## config.mk

```make
export PLATFORM = asap7
export DESIGN_NAME = mem_access_unit_flat
export DESIGN_NICKNAME = d
export VERILOG_FILES = /design/src/rtl/mem_access_pkg.sv /design/src/rtl/mem_access_unit_if.sv /design/src/rtl/mem_lane_align.sv /design/src/rtl/mem_access_unit.sv /design/src/flat_wrapper.sv
export SDC_FILE = /design/constraint.sdc
export NUM_CORES = 1
export LEC_CHECK = 0
export BUFFER_PORTS_ARGS = -buffer_cell BUFx2_ASAP7_75t_R
export CAP_MARGIN = 30
export CORE_MARGIN = 2
export CORE_UTILIZATION = 40
export CORNER = BC
export CTS_CLUSTER_DIAMETER = 15
export DETAILED_ROUTE_END_ITERATION = 16
export GPL_TIMING_DRIVEN = 1
export PLACE_DENSITY = 0.75
export SETUP_SLACK_MARGIN = 40.0
export SLEW_MARGIN = 10
export SYNTH_ARGS = -nofsm -noshare
export SYNTH_HDL_FRONTEND = slang
export SYNTH_SLANG_ARGS = --single-unit
export TNS_END_PERCENT = 50
```

## constraint.sdc

```tcl
# times in ps, capacitances in fF
create_clock -name clk -period 340 [get_ports clk]
set_input_delay 17 -clock clk [delete_from_list [all_inputs] [get_ports clk]]
set_output_delay 17 -clock clk [all_outputs]
set_load 1 [all_outputs]
```

## src/rtl/mem_access_pkg.sv

```systemverilog
// Shared encodings and lane helpers for the MEM-stage load/store unit.
package mem_access_pkg;

    localparam logic [1:0] SZ_BYTE = 2'b00;
    localparam logic [1:0] SZ_HALF = 2'b01;
    localparam logic [1:0] SZ_WORD = 2'b10;

    typedef enum logic [1:0] {
        IDLE   = 2'b00,
        ACCESS = 2'b01,
        WRITE  = 2'b10,
        DONE   = 2'b11
    } state_t;

    // Byte-lane mask (little-endian) touched by an access of the given size.
    function automatic logic [3:0] lane_sel(input logic [1:0] addr_lo, input logic [1:0] size);
        case (size)
            SZ_BYTE: lane_sel = 4'b0001 << addr_lo;
            SZ_HALF: lane_sel = addr_lo[1] ? 4'b1100 : 4'b0011;
            default: lane_sel = 4'b1111;
        endcase
    endfunction

endpackage

```

## src/rtl/mem_access_unit_if.sv

```systemverilog
// Pipeline request/response handshake plus the word-wide data memory bus.
interface mem_access_unit_if;
    logic        req_valid;
    logic        req_ready;
    logic        req_wr;
    logic [1:0]  req_size;
    logic        req_signed;
    logic [31:0] req_addr;
    logic [31:0] req_wdata;
    logic        rsp_valid;
    logic [31:0] rsp_rdata;
    logic        misalign;
    logic        MemRd;
    logic        MemWr;
    logic [31:0] Addr;
    logic [31:0] WrData;
    logic [31:0] RdData;

    // The access unit: accepts requests, drives the memory bus.
    modport slave (
        input  req_valid, req_wr, req_size, req_signed, req_addr, req_wdata, RdData,
        output req_ready, rsp_valid, rsp_rdata, misalign, MemRd, MemWr, Addr, WrData
    );

    // The pipeline and memory seen together from the outside.
    modport master (
        output req_valid, req_wr, req_size, req_signed, req_addr, req_wdata, RdData,
        input  req_ready, rsp_valid, rsp_rdata, misalign, MemRd, MemWr, Addr, WrData
    );
endinterface

```

## src/rtl/mem_lane_align.sv

```systemverilog
// Combinational lane handling: load extract/extend and sub-word store merge.
module mem_lane_align
    import mem_access_pkg::*;
(
    input  logic [31:0] rd_data,
    input  logic [15:0] wdata,
    input  logic [1:0]  addr_lo,
    input  logic [1:0]  size,
    input  logic        is_signed,
    output logic [31:0] load_data,
    output logic [31:0] merged
);

    logic signed [7:0]  byte_s;
    logic signed [15:0] half_s;
    logic [3:0]         be;
    logic [31:0]        wrep;

    // Pick the addressed lane and extend it to a full word.
    always_comb begin
        byte_s    = rd_data[{addr_lo, 3'b000} +: 8];
        half_s    = addr_lo[1] ? rd_data[31:16] : rd_data[15:0];
        load_data = rd_data;
        case (size)
            SZ_BYTE: load_data = is_signed ? 32'(byte_s) : {24'h0, byte_s};
            SZ_HALF: load_data = is_signed ? 32'(half_s) : {16'h0, half_s};
            default: load_data = rd_data;
        endcase
    end

    // Replicate store data across lanes, then take only the addressed lanes.
    always_comb begin
        be     = lane_sel(addr_lo, size);
        wrep   = (size == SZ_BYTE) ? {4{wdata[7:0]}} : {2{wdata[15:0]}};
        merged = rd_data;
        for (int i = 0; i < 4; i++) begin
            merged[8*i +: 8] = be[i] ? wrep[8*i +: 8] : rd_data[8*i +: 8];
        end
    end

endmodule

```

## src/rtl/mem_access_unit.sv

```systemverilog
// MEM-stage load/store initiator; sub-word stores become read-modify-write.
module mem_access_unit
    import mem_access_pkg::*;
#(
    parameter bit RMW_EN = 1'b1
) (
    input  logic             clk,
    input  logic             rst,
    mem_access_unit_if.slave bus
);

    state_t      state;
    logic        wr_q;
    logic [1:0]  size_q;
    logic        signed_q;
    logic [31:0] addr_q;
    logic [31:0] wdata_q;
    logic [31:0] rdata_q;
    logic [31:0] merged_q;
    logic        misalign_q;

    logic [1:0]  req_sz;
    logic        req_mis;
    logic        word_store;
    logic [31:0] load_data;
    logic [31:0] merged;

    // Size 11 folds into word; reject misaligned or unsupported sub-word stores.
    always_comb begin
        req_sz  = (bus.req_size == SZ_BYTE || bus.req_size == SZ_HALF) ? bus.req_size : SZ_WORD;
        req_mis = (req_sz == SZ_HALF && bus.req_addr[0]) ||
                  (req_sz == SZ_WORD && bus.req_addr[1:0] != 2'b00) ||
                  (bus.req_wr && req_sz != SZ_WORD && !RMW_EN);
    end

    mem_lane_align u_align (
        .rd_data   (bus.RdData),
        .wdata     (wdata_q[15:0]),
        .addr_lo   (addr_q[1:0]),
        .size      (size_q),
        .is_signed (signed_q),
        .load_data (load_data),
        .merged    (merged)
    );

    // Request latch and access sequencing.
    always_ff @(posedge clk or negedge rst) begin
        if (!rst) begin
            state      <= IDLE;
            wr_q       <= 1'b0;
            size_q     <= SZ_BYTE;
            signed_q   <= 1'b0;
            addr_q     <= 32'h0;
            wdata_q    <= 32'h0;
            rdata_q    <= 32'h0;
            merged_q   <= 32'h0;
            misalign_q <= 1'b0;
        end else begin
            case (state)
                IDLE: begin
                    if (bus.req_valid) begin
                        wr_q       <= bus.req_wr;
                        size_q     <= req_sz;
                        signed_q   <= bus.req_signed;
                        addr_q     <= bus.req_addr;
                        wdata_q    <= bus.req_wdata;
                        rdata_q    <= 32'h0;
                        merged_q   <= 32'h0;
                        misalign_q <= req_mis;
                        state      <= req_mis ? DONE : ACCESS;
                    end
                end
                ACCESS: begin
                    if (!wr_q) begin
                        rdata_q <= load_data;
                        state   <= DONE;
                    end else if (size_q == SZ_WORD) begin
                        state   <= DONE;
                    end else begin
                        merged_q <= merged;
                        state    <= WRITE;
                    end
                end
                WRITE:   state <= DONE;
                default: state <= IDLE;
            endcase
        end
    end

    // Handshake and memory bus decoded purely from registered state.
    always_comb begin
        word_store    = wr_q && (size_q == SZ_WORD);
        bus.req_ready = (state == IDLE);
        bus.rsp_valid = (state == DONE);
        bus.rsp_rdata = (state == DONE) ? rdata_q : 32'h0;
        bus.misalign  = (state == DONE) && misalign_q;
        bus.MemRd     = (state == ACCESS) && !word_store;
        bus.MemWr     = ((state == ACCESS) && word_store) || (state == WRITE);
        bus.Addr      = (state == ACCESS || state == WRITE) ? {addr_q[31:2], 2'b00} : 32'h0;
        bus.WrData    = 32'h0;
        if (state == WRITE)
            bus.WrData = merged_q;
        else if (state == ACCESS && word_store)
            bus.WrData = wdata_q;
    end

endmodule
```

## src/flat_wrapper.sv

```systemverilog
// flat-port wrapper written by rule: the top's interface ports become plain ports
module mem_access_unit_flat import mem_access_pkg::*;
#(
    parameter bit RMW_EN = 1'b1
)
  (clk, rst, bus_req_valid, bus_req_wr, bus_req_size, bus_req_signed, bus_req_addr, bus_req_wdata, bus_RdData, bus_req_ready, bus_rsp_valid, bus_rsp_rdata, bus_misalign, bus_MemRd, bus_MemWr, bus_Addr, bus_WrData);
  mem_access_unit_if bus_i ();
  input  logic clk;
  input  logic rst;
  input wire logic [$bits(bus_i.req_valid)-1:0] bus_req_valid;
  input wire logic [$bits(bus_i.req_wr)-1:0] bus_req_wr;
  input wire logic [$bits(bus_i.req_size)-1:0] bus_req_size;
  input wire logic [$bits(bus_i.req_signed)-1:0] bus_req_signed;
  input wire logic [$bits(bus_i.req_addr)-1:0] bus_req_addr;
  input wire logic [$bits(bus_i.req_wdata)-1:0] bus_req_wdata;
  input wire logic [$bits(bus_i.RdData)-1:0] bus_RdData;
  output wire logic [$bits(bus_i.req_ready)-1:0] bus_req_ready;
  output wire logic [$bits(bus_i.rsp_valid)-1:0] bus_rsp_valid;
  output wire logic [$bits(bus_i.rsp_rdata)-1:0] bus_rsp_rdata;
  output wire logic [$bits(bus_i.misalign)-1:0] bus_misalign;
  output wire logic [$bits(bus_i.MemRd)-1:0] bus_MemRd;
  output wire logic [$bits(bus_i.MemWr)-1:0] bus_MemWr;
  output wire logic [$bits(bus_i.Addr)-1:0] bus_Addr;
  output wire logic [$bits(bus_i.WrData)-1:0] bus_WrData;
  assign bus_i.req_valid = bus_req_valid;
  assign bus_i.req_wr = bus_req_wr;
  assign bus_i.req_size = bus_req_size;
  assign bus_i.req_signed = bus_req_signed;
  assign bus_i.req_addr = bus_req_addr;
  assign bus_i.req_wdata = bus_req_wdata;
  assign bus_i.RdData = bus_RdData;
  assign bus_req_ready = bus_i.req_ready;
  assign bus_rsp_valid = bus_i.rsp_valid;
  assign bus_rsp_rdata = bus_i.rsp_rdata;
  assign bus_misalign = bus_i.misalign;
  assign bus_MemRd = bus_i.MemRd;
  assign bus_MemWr = bus_i.MemWr;
  assign bus_Addr = bus_i.Addr;
  assign bus_WrData = bus_i.WrData;
  mem_access_unit #(.RMW_EN(RMW_EN)) u_core (.clk(clk), .rst(rst), .bus(bus_i));
endmodule
```

==> qor.yml, run 1 <==
reg2reg_depth: 4
ios: 204
fin_setup_tns_ps: 0
required_ps: 323
finalSetupViolCount: 0
drtAntennaViolNets: 0
initial_core_util_pct: 40.63
tightest_slew_ps: 173.4
max_freq_ghz: 3.481
drive_above_1_share_pct: 47.59
first_pass_iters: 4
path_buf_inv: 3
crit_top_cell: "BUFx3"
finalMaxSlewViolations: 0
cts_buffers: 17
syn-instance-count: 844
grt_max_degree: 85
placed_cell_area_um2: 141.5
design_area_um2: 169.4
critPathTopFamily: "buffers and inverters"
powerDensity_mw_per_mm2: 27050
grt_pass1_wl_um: 5552
p_leak_uw: 0.08033
wl_per_cell_um: 2.422
whs_path_depth: 5
grt_usage_pct: 9.549
routed_wl_um: 3781
gr-total-overflow: 0
cts.sinks: 135
synth_seq_area_share_pct: 41.79
nets: 1523
num_vias: 11130
synth_compound_area_share_pct: 32.19
synth_seq_cells: 135
rows: 64
fp.coreArea_um2: 301.4
synth.distinct_cells: 39
drc: 0
hold_viol_final: 0
yosys.area_share.simple_pct: 18.36
drtIter0Drc: 497
synthToLayoutAreaGrowth_pct: 38.33
max_cap_viol_count: 0
start_kind: "flip-flop"
netlist_area_um2: 122.5
vias_per_cell: 7.132
yosysTopAreaCell: "DFFASRHQNx1"
synthTopCellsByCount: "NOR2x1, DFFASRHQNx1, AO21x1, BUFx2, OA21x2"
hpwl_um: 2628
synth_fa_ha_area_share_pct: 0
cts.clk_slew.worst_paths_ps: 13
cts_tree: "built"
dieArea_um2: 462.1
synth-xor-area-share_pct: 0.1310
gp_congestion: 0.5862
fin_util_pct: 56.20
fin_skew_ps: 3.547
clockRootBuffer: "BUFx4"
endpoint_kind: "output port"
antenna_cells: 0
yosys_warnings: 1
min_period_ps: 287.3
relSlewSlack_pct: 45.82
cp_cell_sequence: "BUFx3 > NAND2x1 > BUFx3 > OAI22x1 > BUFx2"
grt_pass1_vias: 9915
rsz0062_at_grt: "no"
synthFlopType: "DFFASRHQNx1"
syn_area_per_cell_um2: 0.1451
synth_comb_area_leader: "compound AO/OA/AOI/OAI gates"
synth.area.top_cells: "DFFASRHQNx1, NOR2x1, AO21x1"
yosysMostFrequentCell: "NOR2x1"
cp.arrival_ps: 270
hp-class: "primary input to flip-flop"
ir_worst_vdd_uv: 7446
fp.dieH_um: 21.50
cts.htree.levels: 4
clk_latency_ps: 63
slowest_stage: "DFFASRHQNx1"
status: "finished clean"
cp.depth: 5
die_w_um: 21.50
synth_top_area_share_pct: 41.79
worstSetupPathType: "flip-flop to output port"
ys_async_sr_fraction_pct: 100.0
max_stage_delay_ps: 51
cts.path.max_buffers: 2
period_share_pct: 84.50
port_buffers: 201
critPathMaxFanout: 33
## metal layers
metal	up-vias	wire (µm)	global-route usage (%)	share of wire [%]
M1	4051	-	-	-
M2	5902	1205	19.82	32
M3	957	1928	20.27	51
M4	223	397	2.322	10
M5	0	249	4.019	6.6
M6	0	0	0	0
M7	-	0	0	0
## flip-flops by register name, summed over array words and instances (netlist names)
| name | flops |
|---|---|
| u_core.merged_q | 32 |
| u_core.wdata_q | 32 |
| u_core.size_q | 2 |
| u_core.state | 2 |
| u_core.misalign_q | 1 |
| u_core.wr_q | 1 |
| u_core.rdata_q | 32 |
| u_core.addr_q | 32 |
| u_core.signed_q | 1 |
## report_power, final
group | internal [µW] | switching, µW
sequential | 998 | 319
clock | 384 | 288
combinational | 1310 | 1280
## final timing paths
| check | start | to | slack (ps) |
|---|---|---|---|
| worst max-delay path | u_core.state[0] | bus_WrData[21] | 53 |
| worst max register to register | u_core.addr_q[1] | u_core.rdata_q[18] | 80 |
| worst min-delay path | bus_req_addr[10] | u_core.addr_q[10] | 2 |
| max in group asynchronous | rst | u_core.merged_q[4] | 243 |
| min in group asynchronous | rst | u_core.merged_q[16] | 11 |
| worst min register to register | u_core.rdata_q[5] | u_core.rdata_q[5] | 51 |
## layout make-up
class | count | area (µm²)
Tie cell | 137 | 5.992
Multi-Input combinational cell | 584 | 62.33
Fill cell | 1473 | 132.0
Clock inverter | 11 | 2.056
Tap cell | 128 | 3.732
Sequential cell | 135 | 51.18
Inverter | 35 | 1.677
Timing Repair Buffer | 510 | 38.13
Clock buffer | 21 | 4.301
## kinds of logic (layout without fill, tap and decap cells)
| kind of cell | Yosys count | in the layout |
|---|---|---|
| and+or+nand+nor | 250 | 251 |
| buffers and inverters | 124 | 577 |
| DFF | 135 | 135 |
| AOI/OAI and AO/OA | 332 | 332 |
| other | 2 | 137 |
| xor gates and xnor gates | 1 | 1 |
## worst reg2reg max path, stage delays in order (launching register included)
cell	delay [ps]
DFFASRHQNx1	90
AND2x2	28
AO21x1	47
AO22x2	50
OA21x2	31
## metrics by stage
step	std cells	setup WS, ps	hold WS [ps]	total power (µW)
after global routing	1561	42.92	-0.8105	4720
after CTS	1528	42.43	-6.163	4531
after floorplan	979	158.9	0.09650	3258
after global placement	1236	69.39	31.83	3622
final	1561	52.71	2.127	4582
after detailed placement	1237	64.30	30.22	3643
## what timing repair did
item                                   4_1_cts  5_1_grt
setup buffers                                3        3
setup endpoints to repair                   33       33
cloned                                       1        0
pin swaps                                    1        1
resized for setup                            1        0
endpoints found under the hold margin      163       30
hold buffers                               255       30
## cells in the final DEF, fill, tap and decap left out, types with 18 or more instances in the layout
master       instances
INVx1               31
BUFx3               18
AO221x1             41
OA21x2              53
DFFASRHQNx1        135
OAI22x1             33
AND3x1              26
AND2x2              32
BUFx2              485
AO21x1             119
TIEHIx1            135
NOR2x1             145
Note: power is estimated with default switching activity, not from simulation.
==> inputs of run 2 (changes only) <==
Clock period 340 ps to 300 ps, I/O delays scaled along.
==> run 2 against run 1 <==
  * Via count rose by 3.3%
  * Worst setup slack worse by 6.6 ps
  * Cell area increased by 1.8%
  * Total power is 13% higher
  * First-iteration DRC count decreased by 3.8%
==> qor.yml, run 2 (same netlist as run 1, synthesis figures left out) <==
status: "finished clean"
synthToLayoutAreaGrowth_pct: 40.83
cts_buffers: 17  # unchanged
final.fill_count: 1454  # -1.3%
drc: 0  # unchanged
routed_wl_um: 3837  # +1.5%
wl_per_cell_um: 2.383  # -1.6%
initial_core_util_pct: 40.63  # unchanged
min_period_ps: 253.9
tightest_slew_ps: 132.0  # -41.37 ps
swShare_pct: 41.32  # +0.048 points
cp_cell_sequence: "BUFx6f > XNOR2x2 > BUFx6f > NOR2x1 > BUFx2"
max_stage_delay_ps: 53  # about the same
clockRootBuffer: "BUFx4"
final_cell_mix: "BUFx2, NOR2x1, DFFASRHQNx1, TIEHIx1, AO21x1"
max_cap_viol_count: 0  # unchanged
vias_per_cell: 7.144  # +0.17%
clk_latency_ps: 66  # +3 ps
grt_usage_pct: 9.296  # -0.25 points
num_vias: 11500  # +3.3%
die_w_um: 21.50  # unchanged
whs_ps: 1.970  # -0.1568 ps
p_leak_uw: 0.08324  # +3.6%
slowest_stage: "DFFASRHQNx1"
cp.arrival_ps: 239  # -31 ps
critPathTopFamily: "buffers and inverters"
hold_viol_final: 0  # unchanged
register_area_um2: 51.18  # unchanged
cts.htree.levels: 4  # unchanged
rsz0062_at_grt: "yes"
path_buf_inv: 3  # unchanged
worstSetupPathType: "flip-flop to output port"
max_freq_ghz: 3.938
ios: 204  # unchanged
fin_skew_ps: 6.676  # +3.128 ps
finalSetupViolCount: 0  # unchanged
relSlewSlack_pct: 58.75  # +13 points
multiInputGateArea_um2: 62.27  # about the same
grt_pass1_wl_um: 5444  # -1.9%
required_ps: 285  # -38 ps
hp-class: "primary input to flip-flop"
dieArea_um2: 462.1  # unchanged
critPathMaxFanout: 30  # -9.1%
gp_congestion: 0.6106  # +4.2%
p_seq_share_pct: 28.4  # -0.3 points
internal_power_uw: 3039  # +13%
port_buffers: 201  # unchanged
grt_max_degree: 71  # -16%
finalMaxSlewViolations: 0  # unchanged
cts_tree: "built"
antenna_cells: 0  # unchanged
cts.path.max_buffers: 2  # unchanged
fin_setup_tns_ps: 0  # unchanged
cts.clk_slew.worst_paths_ps: 13  # about the same
drtAntennaViolNets: 0  # unchanged
cts.sinks: 135  # unchanged
hpwl_um: 2552  # -2.9%
fp.coreArea_um2: 301.4  # unchanged
period_share_pct: 84.64
powerDensity_mw_per_mm2: 30030  # +11%
start_kind: "flip-flop"
grt_pass1_vias: 9972  # +0.57%
fp.dieH_um: 21.50  # unchanged
switchingPower_uw: 2140  # +13%
ir_worst_vdd_uv: 10390  # +39%
p_clk_share_pct: 13.6  # -1.1 points
drtIter0Drc: 478  # -3.8%
comb_power_share_pct: 58.0  # +1.4 points
first_pass_iters: 5  # +1
gr-total-overflow: 0  # unchanged
crit_top_cell: "BUFx6f"
drive_above_1_share_pct: 49.33  # +1.7 points
final_common_cell: "BUFx2"
endpoint_kind: "output port"
nets: 1573  # +3.3%
rows: 64  # unchanged
==> run 2: final timing paths <==
kind                                    start             endpoint  slack, ps  cells after the start
setup / recovery              u_core.state[0]         bus_Addr[13]         46                      5
hold / removal                 bus_RdData[13]  u_core.merged_q[13]          2                      5
setup reg to reg              u_core.state[0]     u_core.addr_q[2]         63                      7
hold reg to reg            u_core.rdata_q[15]   u_core.rdata_q[15]         51                      2
max in group asynchronous                 rst  u_core.merged_q[27]        252                      5
min in group asynchronous                 rst  u_core.merged_q[17]          5                      5
==> run 2: per-stage QoR <==
stage          total power (µW)  util (%)  std cells  setup WS [ps]  instance area [µm²]
4_1_cts                    5097     55.46       1540          42.71                167.1
3_3_place_gp               4118     47.33       1248          78.13                142.7
3_5_place_dp               4143     47.33       1248          76.04                142.7
5_1_grt                    5333     57.22       1610          39.26                172.5
2_1_floorplan              3692         -        979          120.9                128.4
6_report                   5179     57.22       1610          46.09                172.5
==> run 2: layout make-up <==
cell class                 count  share of cell area (%)
clock buffer                  20                   2.266
clock inverter                11                  0.8624
inverter                      35                  0.9723
multi-input combinational    583                   36.11
sequential                   135                   29.68
tap                          128                   2.164
tie                          137                   3.475
timing repair buffer         561                   24.48
==> run 2: worst register-to-register path: stages, from the launching register on <==
cell and delay, ps:
DFFASRHQNx1 53, BUFx6f 22, BUFx3 14, AND3x4 38
BUFx3 45, NOR2x1 19, AO21x1 16, BUFx2 15
==> run 2: timing repair <==
action	CTS	global route
hold buffers	257	68
gates resized for setup	0	4
pin swaps	1	0
endpoints found under the setup margin	73	46
setup buffers	4	2
endpoints found under the hold margin	155	67
==> run 2: per-layer routing <==
metal  global-route usage, %  wire [µm]
M2                     19.57       1189
M3                     19.24       1910
M4                     2.533        463
M5                     4.010        272
M6                         0          1
M7                         0          0
==> run 2: power by group through the flow <==
stage / sequential [µW] / clock [µW] / combinational, µW
after global placement: 1490 / 0 / 2630
after detailed placement: 1490 / 0 / 2650
after floorplan: 1420 / 0 / 2270
final: 1470 / 703 / 3000
after global routing: 1490 / 728 / 3120
after CTS: 1470 / 704 / 2930
==> inputs of run 3 (changes only) <==
Clock period 300 ps to 260 ps, I/O delays scaled along.
==> run 3 against run 2 <==
  * Critical path depth rose by 1
  * Routed wire length rose by 12%
  * Via count rose by 5.7%
  * Non-clock buffer count rose by 58
  * Final cell count rose by 3.7%
  * First-iteration DRC count fell by 3.8%
  * Global-route usage rose by 0.73 points
  * Largest power group unchanged
==> qor.yml, run 3 (same netlist as run 1, synthesis figures left out) <==
powerDensity_mw_per_mm2: 36020  # +20%
p_leak_uw: 0.09552  # +15%
start_kind: "flip-flop"
status: "finished clean"
reg2reg_depth: 6  # -1
endpoint_kind: "output port"
hpwl_um: 2635  # +3.3%
grt_pass1_wl_um: 5828  # +7.1%
cts_buffers: 17  # unchanged
finalMaxSlewViolations: 0  # unchanged
num_vias: 12160  # +5.7%
period_share_pct: 93.23
whs_path_depth: 5  # unchanged
drc: 0  # unchanged
final_cells: 1670  # +3.7%
die_w_um: 21.50  # unchanged
drtIter0Drc: 460  # -3.8%
grt_max_degree: 51  # -28%
port_buffers: 201  # unchanged
critPathTopFamily: "buffers and inverters"
grt_pass1_vias: 10430  # +4.6%
tightest_slew_ps: 169.5  # +37.51 ps
fin_skew_ps: 4.897  # -1.779 ps
max_cap_viol_count: 0  # unchanged
design_area_um2: 183.0  # +6.1%
required_ps: 247  # -38 ps
cp.arrival_ps: 229  # -10 ps
fp.dieH_um: 21.50  # unchanged
crit_top_cell: "BUFx3"
cts_tree: "built"
busiest_layer: "M3"
r2r_start: "u_core.size_q[1]"
max_freq_ghz: 4.126
cts.htree.levels: 4  # unchanged
grt_usage_pct: 10.03  # +0.73 points
reg2reg_to: "u_core.merged_q[3]"
max_stage_delay_ps: 44  # -9 ps
rows: 64  # unchanged
min_period_ps: 242.4
critPathMaxFanout: 5  # -83%
use_m2_pct: 20.54  # +0.96 points
finalSetupViolCount: 0  # unchanged
relSlewSlack_pct: 47.03  # -12 points
wl_per_cell_um: 2.580  # +8.2%
grt_use_m4_pct: 2.583  # +0.050 points
power.total_uw: 6591  # +27%
initial_core_util_pct: 40.63  # unchanged
hp-class: "primary input to flip-flop"
ir_worst_vdd_uv: 12030  # +16%
rsz0062_at_grt: "yes"
drtAntennaViolNets: 0  # unchanged
use_m3_pct: 21.16  # +1.9 points
antenna_cells: 0  # unchanged
worstSetupPathType: "flip-flop to output port"
placed_cells: 1251  # +0.24%
cts.path.max_buffers: 2  # unchanged
synthToLayoutAreaGrowth_pct: 49.42
path_buf_inv: 4  # +1
fp.coreArea_um2: 301.4  # unchanged
nets: 1632  # +3.8%
drive_above_1_share_pct: 53.57  # +4.2 points
whs_ps: 1.468  # -0.5018 ps
ios: 204  # unchanged
routed_wl_um: 4308  # +12%
vias_per_cell: 7.279  # +1.9%
cts.clk_slew.worst_paths_ps: 13  # about the same
cp_cell_sequence: "BUFx3 > XNOR2x2 > BUFx3 > BUFx6f > NOR2x1 > BUFx2"
endpoint: "bus_Addr[6]"
fin_setup_tns_ps: 0  # unchanged
hold_viol_final: 0  # unchanged
final_common_cell: "BUFx2"
gr-total-overflow: 0  # unchanged
clockRootBuffer: "BUFx4"
cp.depth: 6  # +1
first_pass_iters: 4  # -1
placed_cell_area_um2: 142.9  # +0.14%
gp_congestion: 0.6210  # +1.7%
final.fill_count: 1345  # -7.5%
slowest_stage: "DFFASRHQNx1"
crit_start: "u_core.state[1]"
dieArea_um2: 462.1  # unchanged
rrSetupSlack_ps: 35  # -28 ps
final_cell_mix: "BUFx2, DFFASRHQNx1, TIEHIx1"
clk_latency_ps: 65  # about the same
cts.sinks: 135  # unchanged
## run 3: cell types whose count changed in the layout (fill, tap and decap cells not counted), sizes merged
cell	before	now
AND3	28	29
BUF	581	639
INV	44	45
## run 3: metrics by stage
| stage | setup WS [ps] | utilization, % |
|---|---|---|
| 6_report | 17.61 | 60.71 |
| 5_1_grt | 12.79 | 60.71 |
| 4_1_cts | 25.87 | 56.73 |
| 3_5_place_dp | 40.73 | 47.40 |
| 3_3_place_gp | 44.81 | 47.40 |
| 2_1_floorplan | 82.93 | - |
## run 3: layout make-up
class | instances | area (µm²) | share of cell area (%)
tie | 137 | 5.992 | 3.275
timing repair buffer | 619 | 50.86 | 27.79
clock inverter | 12 | 1.545 | 0.8446
tap | 128 | 3.732 | 2.040
inverter | 35 | 1.677 | 0.9163
multi-input combinational | 584 | 64.41 | 35.20
clock buffer | 20 | 3.587 | 1.960
sequential | 135 | 51.18 | 27.97
## run 3: power by group
group          total (µW)  internal (µW)  switching (µW)  leakage (µW)
clock network         774            410             363       0.00421
registers            1750           1310             442        0.0153
logic                4070           2150            1920        0.0760
## run 3: tightest hold or removal path, stage by stage
cell	delay (ps)
BUFx2	10
BUFx2	12
BUFx2	14
AO21x1	14
BUFx2	12
## run 3: timing repair
item                                   CTS  global route
pin swaps                                4             4
resized for setup                       59           105
setup buffers                           14            15
hold buffers                           262            79
endpoints found under the hold margin  174            78
cloned                                   7            10
setup endpoints to repair               98           196
## run 3: worst min path at each step
stage | slack (ps) | start | endpoint
global placement | 28 | bus_req_wdata[9] | u_core.wdata_q[9]
detailed placement | 28 | bus_req_wdata[11] | u_core.wdata_q[11]
finish | 1 | bus_req_addr[0] | u_core.addr_q[0]
global route | -0.2 | bus_RdData[30] | u_core.rdata_q[30]
floorplan | -4 | rst | u_core.addr_q[0]
CTS | -14 | bus_RdData[31] | u_core.rdata_q[31]
## run 3: per-layer routing
metal	up-vias	wire, µm	part of all wire, %
M1	4270	-	-
M2	6354	1235	29
M7	-	27	0.63
M6	13	9	0.21
M5	16	276	6.4
M3	1245	2182	51
M4	258	577	13
